===== src/rtl/mvu_job_dispatcher.sv =====
// mvu_job_dispatcher
//   Queues MVU job descriptors from the pito job port and dispatches them in
//   order to the per-MVU data slices, one start pulse per job. Tracks which
//   MVUs have a job in flight, raises a sticky per-MVU completion irq and a
//   sticky error flag for ack timeouts and invalid MVU indices.
//
//   Ports
//     clk, rst             system clock, synchronous active-high reset
//     job_valid/job_ready  descriptor handshake (job_ready registered)
//     job_mvu/prec/baddr/iword  descriptor fields
//     mvu_data_prec/baddr/iword per-MVU slices (DW each), held between jobs
//     mvu_data_start       one-cycle start pulse per MVU
//     mvu_data_busy        MVU busy inputs
//     irq_done / irq_clr   sticky completion flags and their clears
//     fifo_count           descriptors currently queued
//     err_tmo              sticky error flag, cleared only by rst
//
//   Build option: define MVU_ACK_TIMEOUT_EN to abandon a job whose MVU does
//   not raise busy within ACK_TMO cycles of its start pulse. Without it the
//   dispatcher waits for busy indefinitely.
module mvu_job_dispatcher #(
    parameter int NMVU    = 8,
    parameter int DEPTH   = 4,
    parameter int DW      = 32,
    parameter int ACK_TMO = 16
) (
    input  logic                    clk,
    input  logic                    rst,
    input  logic                    job_valid,
    output logic                    job_ready,
    input  logic [$clog2(NMVU)-1:0] job_mvu,
    input  logic [DW-1:0]           job_prec,
    input  logic [DW-1:0]           job_baddr,
    input  logic [DW-1:0]           job_iword,
    output logic [NMVU*DW-1:0]      mvu_data_prec,
    output logic [NMVU*DW-1:0]      mvu_data_baddr,
    output logic [NMVU*DW-1:0]      mvu_data_iword,
    output logic [NMVU-1:0]         mvu_data_start,
    input  logic [NMVU-1:0]         mvu_data_busy,
    output logic [NMVU-1:0]         irq_done,
    input  logic [NMVU-1:0]         irq_clr,
    output logic [$clog2(DEPTH):0]  fifo_count,
    output logic                    err_tmo
);

    localparam int MW = $clog2(NMVU);
    localparam int PW = $clog2(DEPTH);
    localparam int CW = PW + 1;

    // Pointer wrap relies on a power-of-2 depth; the timer needs ACK_TMO >= 2.
    if (DEPTH < 2 || (DEPTH & (DEPTH - 1)) != 0 || ACK_TMO < 2) begin : g_bad_params
        $error("mvu_job_dispatcher: DEPTH must be a power of 2 >= 2 and ACK_TMO >= 2");
    end

    typedef enum logic [1:0] {S_IDLE, S_ISSUE, S_WAIT_ACK} state_t;

    state_t          state;
    logic [MW-1:0]   mem_mvu   [DEPTH];
    logic [DW-1:0]   mem_prec  [DEPTH];
    logic [DW-1:0]   mem_baddr [DEPTH];
    logic [DW-1:0]   mem_iword [DEPTH];
    logic [PW-1:0]   wr_ptr, rd_ptr;
    logic [CW-1:0]   count, count_next;
    logic            push, pop;
    logic [MW-1:0]   head_mvu, cur_mvu;
    logic            head_ok, head_go;
    logic [NMVU-1:0] pending, busy_q, done_set;

`ifdef MVU_ACK_TIMEOUT_EN
    localparam int TW = $clog2(ACK_TMO) + 1;
    logic [TW-1:0]   timer;
`endif

    assign push       = job_valid & job_ready;
    assign pop        = (state == S_ISSUE);
    assign head_mvu   = mem_mvu[rd_ptr];
    // Widened compare so a non-power-of-2 NMVU can flag out-of-range indices.
    assign head_ok    = ({1'b0, head_mvu} < (MW + 1)'(NMVU));
    assign head_go    = (count != '0) &&
                        (!head_ok || (!mvu_data_busy[head_mvu] && !pending[head_mvu]));
    // Completion: busy falls on an MVU that still owns a dispatched job.
    assign done_set   = busy_q & ~mvu_data_busy & pending;
    assign fifo_count = count;

    always_comb begin
        count_next = count;
        if (push && !pop)
            count_next = count + 1'b1;
        else if (!push && pop)
            count_next = count - 1'b1;
    end

    // Descriptor storage carries no reset; only pointers and count define content.
    always_ff @(posedge clk) begin
        if (push) begin
            mem_mvu[wr_ptr]   <= job_mvu;
            mem_prec[wr_ptr]  <= job_prec;
            mem_baddr[wr_ptr] <= job_baddr;
            mem_iword[wr_ptr] <= job_iword;
        end
    end

    always_ff @(posedge clk) begin
        if (rst) begin
            wr_ptr    <= '0;
            rd_ptr    <= '0;
            count     <= '0;
            job_ready <= 1'b1;
        end else begin
            if (push)
                wr_ptr <= wr_ptr + 1'b1;
            if (pop)
                rd_ptr <= rd_ptr + 1'b1;
            count     <= count_next;
            job_ready <= (count_next < CW'(DEPTH));
        end
    end

    // Dispatch FSM. Start pulse, slices and pending are loaded on the edge
    // entering ISSUE so they are all visible during the ISSUE cycle; the head
    // is popped at the end of ISSUE.
    always_ff @(posedge clk) begin
        if (rst) begin
            state          <= S_IDLE;
            cur_mvu        <= '0;
            mvu_data_start <= '0;
            mvu_data_prec  <= '0;
            mvu_data_baddr <= '0;
            mvu_data_iword <= '0;
            pending        <= '0;
            busy_q         <= '0;
            irq_done       <= '0;
            err_tmo        <= 1'b0;
`ifdef MVU_ACK_TIMEOUT_EN
            timer          <= '0;
`endif
        end else begin
            busy_q         <= mvu_data_busy;
            mvu_data_start <= '0;
            // A new completion overrides a simultaneous clear.
            irq_done       <= (irq_done & ~irq_clr) | done_set;
            pending        <= pending & ~done_set;
            case (state)
                S_IDLE: begin
                    if (head_go) begin
                        state   <= S_ISSUE;
                        cur_mvu <= head_mvu;
`ifdef MVU_ACK_TIMEOUT_EN
                        timer   <= '0;
`endif
                        if (head_ok) begin
                            mvu_data_start[head_mvu]          <= 1'b1;
                            mvu_data_prec[head_mvu*DW +: DW]  <= mem_prec[rd_ptr];
                            mvu_data_baddr[head_mvu*DW +: DW] <= mem_baddr[rd_ptr];
                            mvu_data_iword[head_mvu*DW +: DW] <= mem_iword[rd_ptr];
                            pending[head_mvu]                 <= 1'b1;
                        end
                    end
                end
                S_ISSUE: begin
`ifdef MVU_ACK_TIMEOUT_EN
                    // The timer counts from the ISSUE cycle itself.
                    timer <= timer + 1'b1;
`endif
                    if (head_ok) begin
                        state <= S_WAIT_ACK;
                    end else begin
                        // Invalid target: job dropped without a start pulse.
                        err_tmo <= 1'b1;
                        state   <= S_IDLE;
                    end
                end
                S_WAIT_ACK: begin
                    if (mvu_data_busy[cur_mvu]) begin
                        state <= S_IDLE;
`ifdef MVU_ACK_TIMEOUT_EN
                    end else if (timer == TW'(ACK_TMO - 1)) begin
                        err_tmo          <= 1'b1;
                        pending[cur_mvu] <= 1'b0;
                        state            <= S_IDLE;
                    end else begin
                        timer <= timer + 1'b1;
`endif
                    end
                end
                default: state <= S_IDLE;
            endcase
        end
    end

endmodule

===== config.mk =====
export PLATFORM = asap7
export DESIGN_NAME = mvu_job_dispatcher
export DESIGN_NICKNAME = d
export VERILOG_FILES = /design/src/rtl/mvu_job_dispatcher.sv
export SDC_FILE = /design/constraint.sdc
export NUM_CORES = 2
export LEC_CHECK = 0
export ABC_AREA = 1
export ABC_CLOCK_PERIOD_IN_PS = 530
export BUFFER_PORTS_ARGS = -buffer_cell BUFx2_ASAP7_75t_R
export CAP_MARGIN = 20
export CORE_UTILIZATION = 35
export CORNER = TC
export CTS_CLUSTER_DIAMETER = 30
export DETAILED_ROUTE_END_ITERATION = 16
export GPL_ROUTABILITY_DRIVEN = 0
export PLACE_DENSITY = 0.63
export SYNTH_ARGS = -nofsm -noshare
export SYNTH_HDL_FRONTEND = slang
export SYNTH_SLANG_ARGS = --single-unit

===== constraint.sdc =====
# times in ps, capacitances in fF
create_clock -name clk -period 530 [get_ports clk]
set_clock_uncertainty 15 [all_clocks]
set_input_delay 159 -clock clk [delete_from_list [all_inputs] [get_ports clk]]
set_output_delay 159 -clock clk [all_outputs]
set_load 5 [all_outputs]

==> metrics.txt <==
outcome finished with violations; failing checks slew limit; Max Transition Viols Final 20; crit path DAT 580 ps; Wirelength per Cell 3.39 um; VDD IR-drop max 7200 uV; Yosys top cell by area DFFHQNx1; Final Hold Viols 0; Avg Inst Size Synth approximately 0.13 sq um; CTS tree done; hold crit path type flip-flop to flip-flop; Row Count roughly 190; Starting Density between 30% and 40%; Residual DRC 0; Synth area leaders DFFHQNx1 40%, NAND3x1 14%, AOI21x1 10%; Critical Path RT 589 ps; total congestion overflow 0; adder-cell share of the synthesized area 0%; first-pass GRT wire length 37.1 mm; Slew Limit Headroom -3.01%; synthesis-to-layout area growth 12.9%; total CTS buffers 71; syn_nets 6,721; Async SR Flop Fraction 0%; non-filler cells, final ~7,900; clock transition at the registers of the reported paths ~18 ps; warnings from Yosys 1; Clock Sink Count 1,211; die width 52.3 um; count of cell types in the netlist 28; 1st-pass router iterations 6; final period utilization 98.3%; Setup Viol. Count Final 0; post-synth top area share 39.9%; Compound-Gate Fraction of Synth Area 28.7%; CP max FO 66; die area 0.00273 sq mm; Core ar. 0.00251 sq mm; CTS H-tree lvls 3; CTS Root Cell BUFx16f; Post-DP HPWL between 15 and 20 mm; vias post-DR 62,800; M4 Routed Length 3.23 mm; total of max-cap violations 0; crit start category flip-flop; Worst Setup Path Type flip-flop to flip-flop; placed insts between 7,000 and 8,000; PortBufs 905; xor-xnor portion of the synthesized cell area 0.0363%; count leader, synth DFFHQNx1; worst skew pair latency 103 ps; Final WS setup 9.11 ps; fillers 11,700; Synth top cells by count 1,211 x DFFHQNx1, 837 x INVx1, 803 x AO21x1; sequential area share after synthesis 39.9%; Slowest cell on crit path DFFHQNx3; io pins 907; Yosys reg bits 1,211; DRC marker count from the first detailed-route iteration between 1,000 and 1,500; RSZ-0062 raised after global routing true; vias in the first global route 54,400; via/cell ratio 7.97; Highest Clock Rate 1.92 GHz; Clock Tree Buf Depth 3; Final min period 521 ps; layout cell share with drive strength beyond 1 18.9%; cell leakage power 0.897 uW; number of diodes 0; max incr delay on CP roughly 80 ps; routed length on M3 around 12 mm; Global Route Usage Sum 11.3%; CP Capture Type flip-flop; most used flip-flop cell after synthesis DFFHQNx1; CP cell instances BUFx6f > OAI21x1 > OAI22x1 > INVx3 > BUFx3 > NOR2x1 > NAND2x1 > NAND2x1 > NOR2x1 > NAND3x2 > BUFx6f > BUFx10 > OAI21x1 > AOI21x1; main combinational cell family by area after synthesis compound AO/OA/AOI/OAI gates; Tightest Pin Transition 330 ps; post-synthesis simple-gate area fraction 22.0%; DRT antenna net count 0; Mapped Area 884 sq um; Vert. Die Dim ~52 um; Synth Instances 6,603; PD cells 14,600 mW/mm^2; setup slack at placement -35.9 ps; WL final 26.7 mm; Final Net Count 7,386; largest net degree at the start of global routing 130; WL M2 between 10 and 15 mm
-- cells by family after synthesis --
group                     Yosys count
AOI/OAI and AO/OA                2376
and+or+nand+nor                  1570
buffers and inverters            1443
DFF                              1211
xor gates and xnor gates            2
other                               1
-- through the flow --
step	area (sq um)	hold WS [ps]	TNS, ps	util [%]	total power [uW]
after global placement	955	47.9	-855	38.1	12000
after detailed placement	955	48.1	-1023	38.1	12000
final	999	47.6	0	39.8	14600
after CTS	994	42.5	-0.593	39.6	14600
after global routing	999	50.5	-85.4	39.8	15000
after floorplan	884	49.7	0	-	10500
-- layer usage --
layer | vias up | GRT usage [%]
M7 | - | 0
M6 | 4 | 0.0316
M5 | 6 | 3.04
M4 | 702 | 4.08
M3 | 3874 | 21.6
M2 | 35300 | 26.6
M1 | 22900 | -
-- worst paths after layout --
kind | end | slack (ps) | start | cells past startpoint
setup / recovery | mvu_data_baddr[29]$_SDFFE_PP0P_ | 9 | flip-flop | 14
setup reg to reg | mvu_data_baddr[29]$_SDFFE_PP0P_ | 9 | flip-flop | 14
hold reg to reg | mvu_data_baddr[189]$_SDFFE_PP0P_ | 48 | mvu_data_baddr[189]$_SDFFE_PP0P_ | 3
hold / removal | mvu_data_baddr[189]$_SDFFE_PP0P_ | 48 | mvu_data_baddr[189]$_SDFFE_PP0P_ | 3
-- placed cells by master (no fill, tap or decap), drive strengths merged --
| master | synthesis | final |
|---|---|---|
| AO21 | 803 | 803 |
| NOR2 | 606 | 606 |
| AND3 | 7 | 7 |
| TIELO | 1 | 1 |
| NAND3 | 773 | 773 |
| NOR3 | 4 | 4 |
| BUF | 603 | 1304 |
| OR3 | 7 | 7 |
| AND2 | 8 | 8 |
| INV | 840 | 857 |
| AO32 | 4 | 4 |
| OAI21 | 775 | 775 |
| AND4 | 1 | 1 |
| OA211 | 2 | 2 |
| XOR2 | 2 | 2 |
| OA21 | 11 | 11 |
| CKINVDC | 0 | 2 |
| DFFHQN | 1211 | 1211 |
| AOI21 | 778 | 778 |
| OAI22 | 3 | 3 |
| NAND2 | 164 | 164 |
-- critical path, delay by kind of cell, from the launching register on --
| kind | cells | cell delay, ps |
|---|---|---|
| AOI/OAI and AO/OA | 4 | 90 |
| buffers and inverters | 5 | 155 |
| DFF | 1 | 81 |
| and+or+nand+nor | 5 | 90 |
-- flip-flops by register name (all words and copies together) (netlist names), named ones only --
name / cells
mvu_data_baddr: 256
mvu_data_iword: 256
mvu_data_prec: 256
mem_baddr: 128
mem_iword: 128
mem_prec: 128
mem_mvu: 12
busy_q: 8
irq_done: 8
mvu_data_start: 8
pending: 8
cur_mvu: 3
fifo_count: 3
rd_ptr: 2
state: 2
wr_ptr: 2
job_ready: 1
-- final cells by class --
class                      count  area (sq um)  share of cell area [%]
multi-input combinational   3948           450                    45.1
sequential                  1211           353                    35.4
timing repair buffer        1195           103                    10.3
inverter                     840          37.3                    3.74
clock buffer                 109          36.8                    3.69
tap                          557          16.2                    1.63
clock inverter                19          2.46                   0.247
tie                            1        0.0437                 0.00438
-- what timing repair did --
item                                    CTS  global route
gates resized for setup                   8            33
pin swaps                                 0             5
setup buffers                             3            14
hold buffers                              0             0
gates cloned                              0             2
endpoints found under the setup margin   52           576
-- report_power, final --
group          switching, uW  internal [uW]  total [uW]
Clock                   1040           1560        2600
Sequential               358           3860        4220
Combinational           5770           2040        7810
Power figures use the tool's default switching activity.
